===== src/rtl/usart_tx_arbiter_if.sv =====
// ---------------------------------------------------------------------------
// usart_tx_arbiter_if
// Bundle of the producer-side handshake and the USART transmitter-side
// signals used by usart_tx_arbiter.
//
// Handshake: a requester raises req_valid[i] with req_data[i*DATA_W +: DATA_W]
// and holds both until req_ready[i] pulses for one cycle (byte accepted).
// req_valid still high after that pulse offers the next byte. Dropping
// req_valid before req_ready withdraws the request. req_done[i] pulses once
// when the byte has left the transmitter; it does not pulse on a timeout.
//
// Signals:
//   req_valid   : requester i has a byte pending
//   req_data    : packed bytes, requester i at [i*DATA_W +: DATA_W]
//   req_lock    : requester i wants to keep the grant after this byte
//   req_ready   : one-hot, one-cycle byte-accepted pulse
//   req_done    : one-hot, one-cycle byte-finished pulse
//   grant       : one-hot current owner, zero when idle
//   Data_Tx     : byte presented to the USART
//   tx_start    : one-cycle start strobe to the USART
//   tx_busy     : USART transmitter busy flag
//   err_timeout : one-cycle pulse when tx_busy never rose after a start
//
// Modports:
//   slave  : the arbiter
//   master : producers plus the USART (the surrounding environment)
// ---------------------------------------------------------------------------
interface usart_tx_arbiter_if #(
  parameter int N_REQ  = 4,
  parameter int DATA_W = 8
);
  logic [N_REQ-1:0]        req_valid;
  logic [N_REQ*DATA_W-1:0] req_data;
  logic [N_REQ-1:0]        req_lock;
  logic [N_REQ-1:0]        req_ready;
  logic [N_REQ-1:0]        req_done;
  logic [N_REQ-1:0]        grant;
  logic [DATA_W-1:0]       Data_Tx;
  logic                    tx_start;
  logic                    tx_busy;
  logic                    err_timeout;

  modport slave (
    input  req_valid, req_data, req_lock, tx_busy,
    output req_ready, req_done, grant, Data_Tx, tx_start, err_timeout
  );

  modport master (
    output req_valid, req_data, req_lock, tx_busy,
    input  req_ready, req_done, grant, Data_Tx, tx_start, err_timeout
  );
endinterface


===== src/rtl/usart_tx_arbiter.sv =====
// ---------------------------------------------------------------------------
// usart_tx_arbiter
// Round-robin arbiter/sequencer sharing one USART transmitter among N_REQ
// byte producers. One byte per grant: the winner's byte is registered onto
// Data_Tx, a one-cycle tx_start is issued, then tx_busy is followed to
// completion. If tx_busy never rises within START_TO cycles the transfer is
// abandoned with an err_timeout pulse.
//
// Optional feature macro: USART_ARB_LOCK_EN
//   defined   : a requester holding req_lock keeps the grant across bytes
//               (packet-atomic), rotation resumes when the lock ends.
//   undefined : req_lock is ignored, rotation advances on every byte.
//
// Ports:
//   CLK         : clock, rising edge
//   CLR         : synchronous active-high reset
//   bus         : usart_tx_arbiter_if.slave (handshake + USART signals)
//   dbg_state_o : current FSM state (0 IDLE, 1 START, 2 WAIT_BUSY, 3 WAIT_DONE)
// ---------------------------------------------------------------------------
module usart_tx_arbiter #(
  parameter int N_REQ    = 4,
  parameter int DATA_W   = 8,
  parameter int START_TO = 16
) (
  input  logic                     CLK,
  input  logic                     CLR,
  usart_tx_arbiter_if.slave        bus,
  output logic [1:0]               dbg_state_o
);

  localparam int LW = $clog2(N_REQ);
  localparam int CW = $clog2(START_TO);
  localparam logic [CW-1:0] CNT_MAX  = CW'(START_TO - 1);
  // The timeout fires on the cycle the counter would step onto START_TO-1.
  localparam logic [CW-1:0] CNT_LAST = CW'(START_TO - 2);

  typedef enum logic [1:0] {
    IDLE      = 2'd0,
    START     = 2'd1,
    WAIT_BUSY = 2'd2,
    WAIT_DONE = 2'd3
  } state_t;

  state_t            state_q, state_d;
  logic [LW-1:0]     last_q, last_d;
  logic [LW-1:0]     owner_q, owner_d;
  logic [CW-1:0]     cnt_q, cnt_d;
  logic [N_REQ-1:0]  grant_q, grant_d;
  logic [N_REQ-1:0]  done_q, done_d;
  logic [DATA_W-1:0] data_q, data_d;
  logic              err_q, err_d;

  // Unpacked view of the packed request bytes so they can be selected by
  // requester index.
  logic [DATA_W-1:0] req_byte [N_REQ];
  for (genvar g = 0; g < N_REQ; g++) begin : g_bytes
    assign req_byte[g] = bus.req_data[g*DATA_W +: DATA_W];
  end

  // Round-robin search: first valid requester starting at last+1, wrapping.
  logic          found;
  logic [LW-1:0] win_idx;
  logic [LW-1:0] cand;

  always_comb begin
    found   = 1'b0;
    win_idx = '0;
    cand    = '0;
    for (int i = 1; i <= N_REQ; i++) begin
      cand = LW'((int'(last_q) + i) % N_REQ);
      if (!found && bus.req_valid[cand]) begin
        found   = 1'b1;
        win_idx = cand;
      end
    end
  end

`ifndef USART_ARB_LOCK_EN
  logic unused_lock;
  assign unused_lock = ^bus.req_lock;
`endif

  always_ff @(posedge CLK) begin
    if (CLR) begin
      state_q <= IDLE;
      last_q  <= LW'(N_REQ - 1);
      owner_q <= '0;
      cnt_q   <= '0;
      grant_q <= '0;
      done_q  <= '0;
      data_q  <= '0;
      err_q   <= 1'b0;
    end else begin
      state_q <= state_d;
      last_q  <= last_d;
      owner_q <= owner_d;
      cnt_q   <= cnt_d;
      grant_q <= grant_d;
      done_q  <= done_d;
      data_q  <= data_d;
      err_q   <= err_d;
    end
  end

  always_comb begin
    state_d = state_q;
    last_d  = last_q;
    owner_d = owner_q;
    cnt_d   = cnt_q;
    grant_d = grant_q;
    data_d  = data_q;
    done_d  = '0;
    err_d   = 1'b0;

    unique case (state_q)
      IDLE: begin
        // A busy transmitter in IDLE is a foreign or residual transfer;
        // hold off until it drains.
        if (!bus.tx_busy && found) begin
          owner_d          = win_idx;
          grant_d          = '0;
          grant_d[win_idx] = 1'b1;
          data_d           = req_byte[win_idx];
          state_d          = START;
        end
      end

      START: begin
        cnt_d   = '0;
        state_d = WAIT_BUSY;
      end

      WAIT_BUSY: begin
        if (bus.tx_busy) begin
          state_d = WAIT_DONE;
        end else begin
          if (cnt_q != CNT_MAX) begin
            cnt_d = cnt_q + 1'b1;
          end
          if (cnt_q == CNT_LAST) begin
            err_d   = 1'b1;
            last_d  = owner_q;
            grant_d = '0;
            state_d = IDLE;
          end
        end
      end

      WAIT_DONE: begin
        if (!bus.tx_busy) begin
          done_d = grant_q;
`ifdef USART_ARB_LOCK_EN
          // Locked owner with another byte ready: skip arbitration and keep
          // last unchanged so rotation resumes after the packet.
          if (bus.req_lock[owner_q] && bus.req_valid[owner_q]) begin
            data_d  = req_byte[owner_q];
            state_d = START;
          end else begin
            last_d  = owner_q;
            grant_d = '0;
            state_d = IDLE;
          end
`else
          last_d  = owner_q;
          grant_d = '0;
          state_d = IDLE;
`endif
        end
      end

      default: state_d = IDLE;
    endcase
  end

  assign bus.tx_start    = (state_q == START);
  assign bus.req_ready   = (state_q == START) ? grant_q : '0;
  assign bus.req_done    = done_q;
  assign bus.grant       = grant_q;
  assign bus.Data_Tx     = data_q;
  assign bus.err_timeout = err_q;
  assign dbg_state_o     = state_q;

endmodule


===== src/flat_wrapper.sv =====
// flat-port wrapper written by rule: the top's interface ports become plain ports
module usart_tx_arbiter_flat 
#(
  parameter int N_REQ    = 4,
  parameter int DATA_W   = 8,
  parameter int START_TO = 16
)
  (CLK, CLR, dbg_state_o, bus_req_valid, bus_req_data, bus_req_lock, bus_tx_busy, bus_req_ready, bus_req_done, bus_grant, bus_Data_Tx, bus_tx_start, bus_err_timeout);
  usart_tx_arbiter_if #(.N_REQ(N_REQ), .DATA_W(DATA_W)) bus_i ();
  input  logic CLK;
  input  logic CLR;
  output logic [1:0] dbg_state_o;
  input wire logic [$bits(bus_i.req_valid)-1:0] bus_req_valid;
  input wire logic [$bits(bus_i.req_data)-1:0] bus_req_data;
  input wire logic [$bits(bus_i.req_lock)-1:0] bus_req_lock;
  input wire logic [$bits(bus_i.tx_busy)-1:0] bus_tx_busy;
  output wire logic [$bits(bus_i.req_ready)-1:0] bus_req_ready;
  output wire logic [$bits(bus_i.req_done)-1:0] bus_req_done;
  output wire logic [$bits(bus_i.grant)-1:0] bus_grant;
  output wire logic [$bits(bus_i.Data_Tx)-1:0] bus_Data_Tx;
  output wire logic [$bits(bus_i.tx_start)-1:0] bus_tx_start;
  output wire logic [$bits(bus_i.err_timeout)-1:0] bus_err_timeout;
  assign bus_i.req_valid = bus_req_valid;
  assign bus_i.req_data = bus_req_data;
  assign bus_i.req_lock = bus_req_lock;
  assign bus_i.tx_busy = bus_tx_busy;
  assign bus_req_ready = bus_i.req_ready;
  assign bus_req_done = bus_i.req_done;
  assign bus_grant = bus_i.grant;
  assign bus_Data_Tx = bus_i.Data_Tx;
  assign bus_tx_start = bus_i.tx_start;
  assign bus_err_timeout = bus_i.err_timeout;
  usart_tx_arbiter #(.N_REQ(N_REQ), .DATA_W(DATA_W), .START_TO(START_TO)) u_core (.CLK(CLK), .CLR(CLR), .bus(bus_i), .dbg_state_o(dbg_state_o));
endmodule

===== config.mk =====
export PLATFORM = asap7
export DESIGN_NAME = usart_tx_arbiter_flat
export DESIGN_NICKNAME = d
export VERILOG_FILES = /design/src/rtl/usart_tx_arbiter_if.sv /design/src/rtl/usart_tx_arbiter.sv /design/src/flat_wrapper.sv
export SDC_FILE = /design/constraint.sdc
export NUM_CORES = 1
export LEC_CHECK = 0
export ABC_AREA = 0
export BUFFER_PORTS_ARGS = -buffer_cell BUFx4_ASAP7_75t_R
export CAP_MARGIN = 25
export CORE_MARGIN = 2
export CORE_UTILIZATION = 35
export CORNER = BC
export CTS_BUF_LIST = BUFx8_ASAP7_75t_R
export DETAILED_ROUTE_END_ITERATION = 12
export PLACE_DENSITY_LB_ADDON = 0.15
export SYNTH_ARGS = -nofsm -noshare
export SYNTH_HDL_FRONTEND = slang
export SYNTH_SLANG_ARGS = --single-unit

===== constraint.sdc =====
# times in ps, capacitances in fF
create_clock -name CLK -period 190 [get_ports CLK]
set_input_delay 19 -clock CLK [delete_from_list [all_inputs] [get_ports CLK]]
set_output_delay 19 -clock CLK [all_outputs]
set_load 5 [all_outputs]

# Word level (Yosys, flattened, before mapping)
# Index checks and enable logic that the tools add are counted.
op_classes:
  n_addsub: 5
  n_lt_le_gt_ge: 7
  eq_ne: 11
  mux: 40
  bitwise_logic: 3
  n_reduce_logical: 20
ops:
  columns: ["op", "n"]
  rows:
  - ["$mux W4", 7]
  - ["$mux W2", 11]
  - ["$bmux W8 S2", 1]
  - ["$mux W8", 2]
  - ["$lt A2 B3 Y1 const B", 5]
  - ["$pmux W4 S3", 1]
  - ["$mux W1", 10]
  - ["$bmux W1 S2", 4]
  - ["$pmux W2 S4", 1]
  - ["$pmux W4 S2", 1]
  - ["$ne A2 B1 Y1 const B", 3]
  - ["$reduce_and A3 Y1", 2]
  - ["$reduce_or A3 Y1", 2]
  - ["$logic_and A1 B1 Y1", 5]
  - ["$reduce_and A5 Y1", 1]
  - ["$add A2 B1 Y2 const B", 2]
  - ["$add A2 B2 Y2 const B", 2]
  - ["$add A4 B1 Y4 const B", 1]
  - ["$eq A2 B2 Y1 const B", 2]
  - ["$eq A4 B4 Y1 const B", 1]
  - ["$logic_not A1 Y1", 4]
  - ["$ne A2 B2 Y1 const B", 2]
  - ["$ne A4 B4 Y1 const B", 1]
  - ["$pmux W2 S2", 1]
  - ["other kinds (12)", 14]
word_totals:
  regBits: 27
  in_bits: 43
  word_cells: 94

# Logic depth before layout (Yosys ltp)
# Gate-level depths: netlist of the first run.
depth:
  ltp_word: 19
  depth_mapped: 7
  mapped_depth_nobuf: 5

# Worst setup path before layout of the first run
# OpenSTA, ideal clock, no wires.
synth_timing:
  path_type: "register -> register"
  startpoint: "register u_core.last_q[1]"
  endpoint: "register u_core.grant_q[2], in the netlist u_core.bus.grant[2]"
  setup_ps: 15.4
  arrival_time_ps: 176.2
  required_time_ps: 174.6
  path_slack_ps: -1.6
  path_stages_with_launch: 6
  period_less_slack_ps: 191.6
  path_cell_list: "DFFHQNx1 -> INVx2 -> AOI211x1 -> NOR2x2 -> OA33x2 -> NOR2x2"
synth_between:
  elab_chain_len: 19
synth_lines:
  columns: ["item", "line_no", "source"]
  rows:
  - ["from (decl)", "usart_tx_arbiter.sv:45", "logic [LW-1:0] last_q, last_d;"]
  - ["from (signal assigned)", "usart_tx_arbiter.sv:86", "last_q <= LW'(N_REQ - 1);"]
  - ["from (signal assigned)", "usart_tx_arbiter.sv:95", "last_q <= last_d;"]
  - ["$add A2 B1 Y2", "usart_tx_arbiter.sv:70", "cand = LW'((int'(last_q) + i) % N_REQ);"]
  - ["$bmux W1 S2", "usart_tx_arbiter.sv:71", "if (!found && bus.req_valid[cand]) begin"]
  - ["$mux W1 (implied by the code)", "usart_tx_arbiter.sv:71", null]
  - ["$mux W1", "usart_tx_arbiter.sv:71", null]
  - ["$logic_not A1 Y1", "usart_tx_arbiter.sv:71", null]
  - ["$logic_and A1 B1 Y1", "usart_tx_arbiter.sv:71", null]
  - ["$mux W1", "usart_tx_arbiter.sv:71", null]
  - ["$logic_not A1 Y1", "usart_tx_arbiter.sv:71", null]
  - ["(+3 left out)", null, null]
  - ["$logic_and A1 B1 Y1", "usart_tx_arbiter.sv:71", null]
  - ["$mux W2", "usart_tx_arbiter.sv:71", null]
  - ["$lt A2 B3 Y1 (implied by the code) / $ge A2 B1 Y1 (equally long branches)", "usart_tx_arbiter.sv:122", "grant_d[win_idx] = 1'b1;"]
  - ["$logic_and A1 B1 Y1 (implied by the code)", "usart_tx_arbiter.sv:122", null]
  - ["$mux W1 (implied by the code)", "usart_tx_arbiter.sv:122", null]
  - ["$demux W1 S2", "usart_tx_arbiter.sv:122", null]
  - ["$mux W4", "usart_tx_arbiter.sv:119", "if (!bus.tx_busy && found) begin"]
  - ["$pmux W4 S3", "usart_tx_arbiter.sv:115", "unique case (state_q)"]
  - ["to (signal assigned)", "usart_tx_arbiter.sv:98", "grant_q <= grant_d;"]
  - ["to (decl)", "usart_tx_arbiter.sv:48", "logic [N_REQ-1:0] grant_q, grant_d;"]
# Several ways; a longest one is shown, not always the timed one. The select of a mux whose other input is x is not followed.
# A chain may end at the register's enable or synchronous reset.

# Worst setup path after layout of the first run
layout_timing:
  startpoint: "register u_core.last_q[0]"
  endpoint: "register u_core.data_q[2], in the netlist u_core.bus.Data_Tx[2]"
layout_between:
  elab_chain_len: 17
layout_lines:
  columns: ["item", "line_no", "source"]
  rows:
  - ["$add A2 B1 Y2", "usart_tx_arbiter.sv:70", null]
  - ["$bmux W1 S2", "usart_tx_arbiter.sv:71", null]
  - ["$mux W1 (implied by the code)", "usart_tx_arbiter.sv:71", null]
  - ["$mux W1", "usart_tx_arbiter.sv:71", null]
  - ["$logic_not A1 Y1", "usart_tx_arbiter.sv:71", null]
  - ["$logic_and A1 B1 Y1", "usart_tx_arbiter.sv:71", null]
  - ["$mux W1", "usart_tx_arbiter.sv:71", null]
  - ["$logic_not A1 Y1", "usart_tx_arbiter.sv:71", null]
  - ["$logic_and A1 B1 Y1", "usart_tx_arbiter.sv:71", null]
  - ["$mux W1", "usart_tx_arbiter.sv:71", null]
  - ["$logic_not A1 Y1", "usart_tx_arbiter.sv:71", null]
  - ["$logic_and A1 B1 Y1", "usart_tx_arbiter.sv:71", null]
  - ["$mux W2", "usart_tx_arbiter.sv:71", null]
  - ["$not A2 Y3 (implied by the code)", "usart_tx_arbiter.sv:123", "data_d = req_byte[win_idx];"]
  - ["$bmux W8 S2", "usart_tx_arbiter.sv:123", null]
  - ["$mux W8 (implied by the code) (2 in a row)", "usart_tx_arbiter.sv:123", null]
  - ["to (signal assigned)", "usart_tx_arbiter.sv:100", "data_q <= data_d;"]
  - ["to (decl)", "usart_tx_arbiter.sv:50", "logic [DATA_W-1:0] data_q, data_d;"]
# Several ways; a longest one is shown, not always the timed one. The select of a mux whose other input is x is not followed.

==> out/metrics.yaml, run 1 <==
setup_path:
  cp-start-kind: "register"
  slowest_stage: "DFFHQNx1"
  cp_top_family: "compound AO/OA/AOI/OAI gates"
  worstSetupPathType: "reg2reg"
  cpPeakStageDelay_ps: 43
  crit_path_cell_trace: "AND2x2 > AOI211x1 > OA21x2 > OAI22x1 > AO221x2"
  path_buf_inv: 0
  reg2reg_depth: 5
  path_max_fanout: 11
  critPathRequiredTime_ps: 224
  arrival_ps: 212
  cp-end-kind: "register"
  cp.depth: 5
cts:
  cts_tree: "built"
  postCtsSetupBuffers: 0
  cts.path.max_buffers: 2
  clock-sinks: 27
  cts_buffers: 3
  htreeDepth: 1
  cts_resized: 0
  worstSkewPairLatency_ps: 36
  clk_pin_slew_ps: 15
  ctsHoldBuffers: 0
  root_buffer: "BUFx8"
global_routing:
  grt_pass1_wl_um: 1016
  grt_max_degree: 17
  grt_overflow: 0
  track_usage: 0.04743
  grt_pass1_vias: 2070
yosys:
  ys_types: 34
  netlist.area_leader.share: 0.3002
  synth_top_area_cell: "DFFHQNx1"
  syn_nets: 254
  netlist_area_um2: 26.23
  postSynthCellCount: 211
  async_flop_share: 0
  synth_ff_type: "DFFHQNx1"
  synth_area_leaders: "DFFHQNx1 30%, AND2x2 7.7%, INVx1 5.8%"
  ys_seq_area_frac: 0.3002
  ys_warn_count: 1
  ys_ff_latch: 27
  synth.avg_cell_area_um2: 0.1243
detailed_routing:
  vias: 2142
  wl_um: 624
  drt_pass1_iterations: 4
  drt_iter0_markers: 77
  drtAntennaViolNets: 0
  wl_per_cell_um: 1.830
  via_per_inst: 6.282
  drc: 0
cells_and_area:
  mostFrequentLayoutCells: "62 x BUFx4, 35 x INVx1, 27 x DFFHQNx1"
  syn2layout_area_growth_pct: 33.19
  drive_above_1_share: 0.5412
  final_common_cell: "BUFx4"
  n_antenna_cell: 0
  nets: 323
timing:
  fmax_mhz: 5609
  drv_slew: 0
  hold_viol_final: 0
  worst_pin_slew_ps: 53.93
  rsz0062_at_grt: "false"
  timing.slew.headroom: 0.8315
  min_period_ps: 178.3
  timing.final.ws_setup_ps: 11.71
  fin_skew_ps: 2.511
  min_period_over_period: 0.9384
  setup_viol_count_final: 0
pwr:
  peakVddDrop_mv: 3.857
  p_total_mw: 0.5787
  switching_share: 0.2978
  p_leak_nw: 22.67
  p_per_area_mw_per_mm2: 16560
  p_switching_mw: 0.1723
  combPwrFrac: 0.333
  clkPwrFrac: 0.255
  pwr-share-seq: 0.412
  internal_power_mw: 0.4063
floorplan:
  die-area_um2: 160.2
  fp.dieH_um: 12.66
  coreArea_um2: 71.86
  rows: 31
  boundaryPins: 67
  die_w_um: 12.66
  start_util: 0.3650
placed_design:
  gp_congestion: 0.5507
  dp_hpwl_um: 522.3
  place_worst_setup_slack_ps: 8.301
  io_buffers: 62
worst_hold_path:
  min_delay_path_depth: 2
  min_path_type: "in2reg"
flow_run:
  cap_violations: 0
outcome:
  status: "finished, final reports clean"
Yosys cell counts (3+ instances only):
cell / n
NAND2x1: 11
INVx1: 35
AOI211x1: 4
NOR2x2: 3
AND3x1: 6
NOR2x1: 11
AO221x2: 7
AO21x1: 9
OR4x1: 3
OAI22x1: 8
BUFx6f: 3
OA211x2: 13
OR3x1: 4
AND2x2: 23
BUFx2: 5
AO222x2: 8
OA21x2: 10
DFFHQNx1: 27
path summary, 6_finish.rpt:
kind	start	endpoint	slack [ps]
worst max register to register	u_core.last_q[0]	u_core.bus.Data_Tx[2]	12
worst min-delay path	CLR	u_core.bus.grant[3]	5
worst max-delay path	u_core.last_q[0]	u_core.bus.Data_Tx[2]	12
worst min register to register	u_core.bus.grant[0]	u_core.bus.req_done[0]	39
metal layers:
| metal | vias up | track usage | wire (µm) |
|---|---|---|---|
| M7 | - | 0 | 0 |
| M6 | 0 | 0 | 0 |
| M5 | 0 | 0.02925 | 54 |
| M4 | 43 | 0.01317 | 46 |
| M3 | 104 | 0.08466 | 273 |
| M2 | 1110 | 0.1059 | 249 |
| M1 | 885 | - | - |
cells by family (layout without fill, tap and decap cells):
family | count (synthesis) | count (layout) | share of synthesized area
AO/OA/AOI/OAI | 67 | 67 | 0.3341
buffers and inverters | 46 | 114 | 0.1034
XOR/XNOR | 2 | 2 | 0.01223
flip-flops | 27 | 27 | 0.3002
AND/OR/NAND/NOR | 69 | 69 | 0.2501
area by class of cell:
class,instances,area [µm²]
Fill cell,439,36.93
Multi-Input combinational cell,138,15.64
Sequential cell,27,7.873
Timing Repair Buffer,73,7.348
Tap cell,62,1.808
Inverter,37,1.648
Clock buffer,3,0.5249
Clock inverter,1,0.08748
sequential cells by signal, summed over array words and instances, names as in the netlist:
| signal | flops |
|---|---|
| u_core.bus.err_timeout | 1 |
| u_core.cnt_q | 4 |
| u_core.bus.req_done | 4 |
| u_core.bus.grant | 4 |
| u_core.bus.Data_Tx | 8 |
| u_core.last_q | 2 |
| u_core.dbg_state_o | 2 |
| u_core.owner_q | 2 |
power by group through the flow:
stage                     logic, mW  registers (mW)  clock network, mW
after floorplan               0.136           0.245                  0
after global placement        0.194           0.246                  0
after detailed placement      0.194           0.246                  0
after CTS                     0.195           0.239              0.150
after global routing          0.202           0.239              0.154
final                         0.193           0.238              0.148
stage by stage:
step           hold slack (ps)    util  instances  area [µm²]  setup TNS [ps]
3_5_place_dp             40.17  0.4776        337       34.32               0
5_1_grt                  5.305  0.4861        341       34.93               0
3_3_place_gp             40.40  0.4776        337       34.32               0
6_report                 5.283  0.4861        341       34.93               0
2_1_floorplan            31.77       -        211       26.23          -1.366
4_1_cts                  4.106  0.4861        341       34.93               0
worst reg2reg max path, stage delays in order, from the launching register on:
cell,delay [ps]
DFFHQNx1,43
AND2x2,23
AOI211x1,22
OA21x2,43
OAI22x1,19
AO221x2,26
No activity file was read; power rests on OpenSTA's default activity.
==> run 2: changes to the inputs <==
- CTS_BUF_LIST: BUFx8_ASAP7_75t_R -> BUFx16f_ASAP7_75t_R
==> run 2 against run 1 <==
  * Register-to-register slack about the same
  * Cell count unchanged
  * Sequential cell count unchanged
  * Sequential power about the same
  * Via count up 0.33%
  * Sequential share of layout area down 0.42 points
  * Clock skew down 0.28 ps
  * Combinational power about the same
  * Setup slack better by 0.47 ps
  * Total power up 22%
  * First-iteration DRC count down 19%
  * Highest routed layer unchanged
==> out/metrics.yaml, run 2 (synthesis gave the netlist of run 1 again) <==
cells_and_area:
  drive_above_1_share: 0.5412
  mostFrequentLayoutCells: "62 x BUFx4, 35 x INVx1, 27 x DFFHQNx1"
  final_common_cell: "BUFx4"
  final_cell_area_um2: 35.60
  num-fill-cells: 436
  nets: 323
  regArea_um2: 7.873
  largest_reg_flops: 8
  syn2layout_area_growth_pct: 35.74
  n_antenna_cell: 0
  multi_input_area_um2: 15.64
pwr:
  p_per_area_mw_per_mm2: 19850
  p_leak_nw: 23.46
  peakVddDrop_mv: 5.094
  p_total_mw: 0.7066
detailed_routing:
  drt_iter0_markers: 62
  wl_per_cell_um: 1.833
  wl_um: 625
  m2Wirelength_um: 254
  drc: 0
  vias: 2149
  wl_m4_um: 44
  wl_m3_um: 271
  drtAntennaViolNets: 0
  via_per_inst: 6.302
  drt_pass1_iterations: 4
global_routing:
  use_m2: 0.1061
  busiest_layer: "M2"
  grtUsagem3: 0.08485
  grt_pass1_wl_um: 1020
  track_usage: 0.04764
  grt_max_degree: 17
  grt_overflow: 0
  grt_pass1_vias: 2078
  use_m4: 0.01317
cts:
  clock-sinks: 27
  worstSkewPairLatency_ps: 30
  clk_pin_slew_ps: 11
  cts_buffers: 3
  cts_tree: "built"
  root_buffer: "BUFx16f"
  cts.path.max_buffers: 2
  ctsHoldBuffers: 0
  cts_resized: 0
  postCtsSetupBuffers: 0
  htreeDepth: 1
floorplan:
  rows: 31
  die_w_um: 12.66
  coreArea_um2: 71.86
  fp.dieH_um: 12.66
  die-area_um2: 160.2
  boundaryPins: 67
  start_util: 0.3650
timing:
  rsz0062_at_grt: "false"
  worst_pin_slew_ps: 53.93
  timing.slew.headroom: 0.8315
  hold_viol_final: 0
  drv_slew: 0
  min_period_ps: 177.8
  min_period_over_period: 0.9359
  fin_skew_ps: 2.232
  setup_viol_count_final: 0
  fmax_mhz: 5624
  setup_tns_ps: 0
setup_path:
  cp-end-kind: "register"
  slowest_stage: "OA21x2"
  crit_path_cell_trace: "AND2x2 > AOI211x1 > OA21x2 > OAI22x1 > AO221x2"
  arrival_ps: 203
  critPathRequiredTime_ps: 216
  cp-start-kind: "register"
  cpPeakStageDelay_ps: 43
  rrSetupSlack_ps: 12
  path_max_fanout: 11
  worstSetupPathType: "reg2reg"
placed_design:
  place_area_um2: 34.32
  io_buffers: 62
  gp_congestion: 0.5507
  dp_hpwl_um: 522.3
worst_hold_path:
  min_path_type: "in2reg"
flow_run:
  cap_violations: 0
outcome:
  status: "finished, final reports clean"
run 2: cell types whose count changed in the layout (fill, tap and decap cells not counted), sizes merged:
cell,before,now
BUF,76,77
INV,38,37
run 2: cell type report:
cell class / instances / area share
multi-input combinational: 138 / 0.4394
clock buffer: 4 / 0.03604
inverter: 37 / 0.04627
sequential: 27 / 0.2211
timing repair buffer: 73 / 0.2064
tap: 62 / 0.05078
run 2: critical path: cells and delay by family, from the launching register on:
family | cells | cell delay, ps
simple gates | 1 | 22
compound gates | 4 | 104
flops | 1 | 42
run 2: worst paths after layout:
| kind | cells after the start | startpoint | end |
|---|---|---|---|
| hold reg to reg | 1 | u_core.bus.grant[0] | u_core.bus.req_done[0] |
| hold / removal | 2 | CLR | u_core.bus.grant[3] |
| setup reg to reg | 5 | u_core.last_q[0] | u_core.bus.Data_Tx[2] |
| setup / recovery | 5 | u_core.last_q[0] | u_core.bus.Data_Tx[2] |
run 2: stage by stage:
step / instances / util / hold WS [ps] / setup slack, ps
floorplan: 211 / - / 31.77 / -1.366
global placement: 337 / 0.4776 / 40.40 / 9.358
detailed placement: 337 / 0.4776 / 40.17 / 8.301
CTS: 341 / 0.4954 / 11.33 / 12.87
global route: 341 / 0.4954 / 13.14 / 6.075
finish: 341 / 0.4954 / 13.28 / 12.18
run 2: per-layer routing:
layer	share of wire	vias up
M1	-	885
M2	0.41	1115
M3	0.43	104
M4	0.070	45
M5	0.086	0
M6	0	0
M7	0	-
run 2: report_power, final:
| group | leakage [nW] | switching [mW] | internal [mW] |
|---|---|---|---|
| Sequential | 4.34 | 0.00606 | 0.234 |
| Combinational | 17.8 | 0.0940 | 0.0987 |
| Clock | 1.30 | 0.0824 | 0.192 |
| Total | 23.5 | 0.182 | 0.524 |
==> run 3: changes to the inputs <==
- BUFFER_PORTS_ARGS: -buffer_cell BUFx4_ASAP7_75t_R -> -buffer_cell BUFx3_ASAP7_75t_R
- CORE_ASPECT_RATIO: unset -> 1.75
==> run 3 against run 2 <==
  * Clock skew down 0.66 ps
  * Combinational power about the same
  * Cell count up 6.7%
  * Global-route usage about the same
  * Cell area down 0.74%
  * Register-to-register slack worse by 5 ps
  * Non-clock buffer count increased by 3
  * First-iteration DRC count fell by 40%
  * Setup slack got worse by 5.1 ps
  * Critical path type unchanged
  * Critical endpoint is now u_core.bus.grant[2]
  * Largest cell class unchanged
  * Largest power group is now registers
  * Highest routed layer unchanged
==> out/metrics.yaml, run 3 (synthesis gave the netlist of run 1 again) <==
floorplan:
  start_util: 0.3656
  die_w_um: 10.54
  fp.dieH_um: 15.45
  rows: 41
  die-area_um2: 162.9
  coreArea_um2: 71.73
  boundaryPins: 67
setup_path:
  crit_top_cell: "NOR2x2"
  arrival_ps: 204
  slowest_stage: "DFFHQNx1"
  critPathRequiredTime_ps: 211
  cpPeakStageDelay_ps: 40
  path_max_fanout: 11
  cp-start-kind: "register"
  cp_top_family: "compound AO/OA/AOI/OAI gates"
  worstSetupPathType: "reg2reg"
  cp-end-kind: "register"
  crit-reg2reg-launch: "u_core.last_q[1]"
  crit_path_cell_trace: "BUFx3 > AOI211x1 > BUFx6f > NOR2x2 > OA33x2 > NOR2x2"
  cp-startpoint: "u_core.last_q[1]"
  path_buf_inv: 2
global_routing:
  grt_overflow: 0
  grt_pass1_wl_um: 1021
  grt_max_degree: 16
  track_usage: 0.04778
  grt_pass1_vias: 2106
cells_and_area:
  largest_reg_flops: 8
  final_util: 0.4927
  syn2layout_area_growth_pct: 34.74
  multi_input_area_um2: 15.64
  final-instance-count-excl-fill: 364
  n_antenna_cell: 0
  regArea_um2: 7.873
  drive_above_1_share: 0.5461
  final_common_cell: "BUFx3"
  nets: 326
  num-fill-cells: 403
  mostFrequentLayoutCells: "74 x BUFx3, 35 x INVx1, 27 x DFFHQNx1"
timing:
  setup_viol_count_final: 0
  drv_slew: 0
  hold_viol_final: 0
  fin_skew_ps: 1.574
  worst_pin_slew_ps: 58.07
  min_period_ps: 182.9
  min_period_over_period: 0.9626
  fmax_mhz: 5468
  timing.slew.headroom: 0.8185
  rsz0062_at_grt: "false"
  setup_tns_ps: 0
detailed_routing:
  via_per_inst: 5.728
  drt_pass1_iterations: 3
  drt_iter0_markers: 37
  wl_m4_um: 53
  drtAntennaViolNets: 0
  wl_per_cell_um: 1.764
  drc: 0
  m2Wirelength_um: 227
  vias: 2085
  wl_m3_um: 321
  wl_um: 642
placed_design:
  io_buffers: 62
  dp_hpwl_um: 551.8
  gp_congestion: 0.5143
  dp_cells: 360
cts:
  htreeDepth: 1
  cts_buffers: 3
  clock-sinks: 27
  cts_resized: 0
  worstSkewPairLatency_ps: 30
  clk_pin_slew_ps: 10
  cts_tree: "built"
  postCtsSetupBuffers: 0
  root_buffer: "BUFx16f"
  cts.path.max_buffers: 2
  ctsHoldBuffers: 0
worst_hold_path:
  min_path_type: "in2reg"
  hp-start: "CLR"
pwr:
  peakVddDrop_mv: 6.566
  p_per_area_mw_per_mm2: 18550
  p_leak_nw: 23.01
outcome:
  status: "finished, final reports clean"
flow_run:
  cap_violations: 0
## run 3: worst register-to-register path, stage delays in order (launching register included)
cell and delay, ps:
DFFHQNx1 40, BUFx3 24, AOI211x1 19, BUFx6f 19
NOR2x2 23, OA33x2 43, NOR2x2 7
## run 3: final timing paths
check	endpoint	slack (ps)	depth (start not counted)
hold / removal	u_core.cnt_q[3]	9	2
setup reg to reg	u_core.bus.grant[2]	7	6
hold reg to reg	u_core.bus.req_done[3]	40	1
setup / recovery	u_core.bus.grant[2]	7	6
## run 3: area by class of cell
cell class | count | share of cell area
Tap cell | 82 | 0.06766
Sequential cell | 27 | 0.2228
Timing Repair Buffer | 76 | 0.1914
Multi-Input combinational cell | 138 | 0.4427
Clock buffer | 3 | 0.02723
Inverter | 37 | 0.04662
Clock inverter | 1 | 0.001650
## run 3: report_power, final
group          internal [mW]  switching [mW]  total (mW)
Clock                  0.146          0.0793       0.225
Combinational         0.0945          0.0954       0.190
Sequential             0.234         0.00643       0.240
## run 3: stage by stage
stage	hold slack [ps]	worst slack (ps)	total power, mW	instance area [µm²]
floorplan	31.77	-1.366	0.3801	26.23
global placement	39.35	3.500	0.4365	34.32
detailed placement	39.35	2.816	0.4372	34.32
CTS	8.981	7.087	0.6587	35.34
global route	10.04	1.523	0.6714	35.34
finish	9.450	7.113	0.6555	35.34
## run 3: layer usage
metal	up-vias	global-route usage	part of all wire
M7	-	0	0
M6	0	0	0
M5	0	0.02572	0.062
M4	28	0.01935	0.083
M3	89	0.1014	0.50
M2	1077	0.08537	0.35
M1	891	-	-
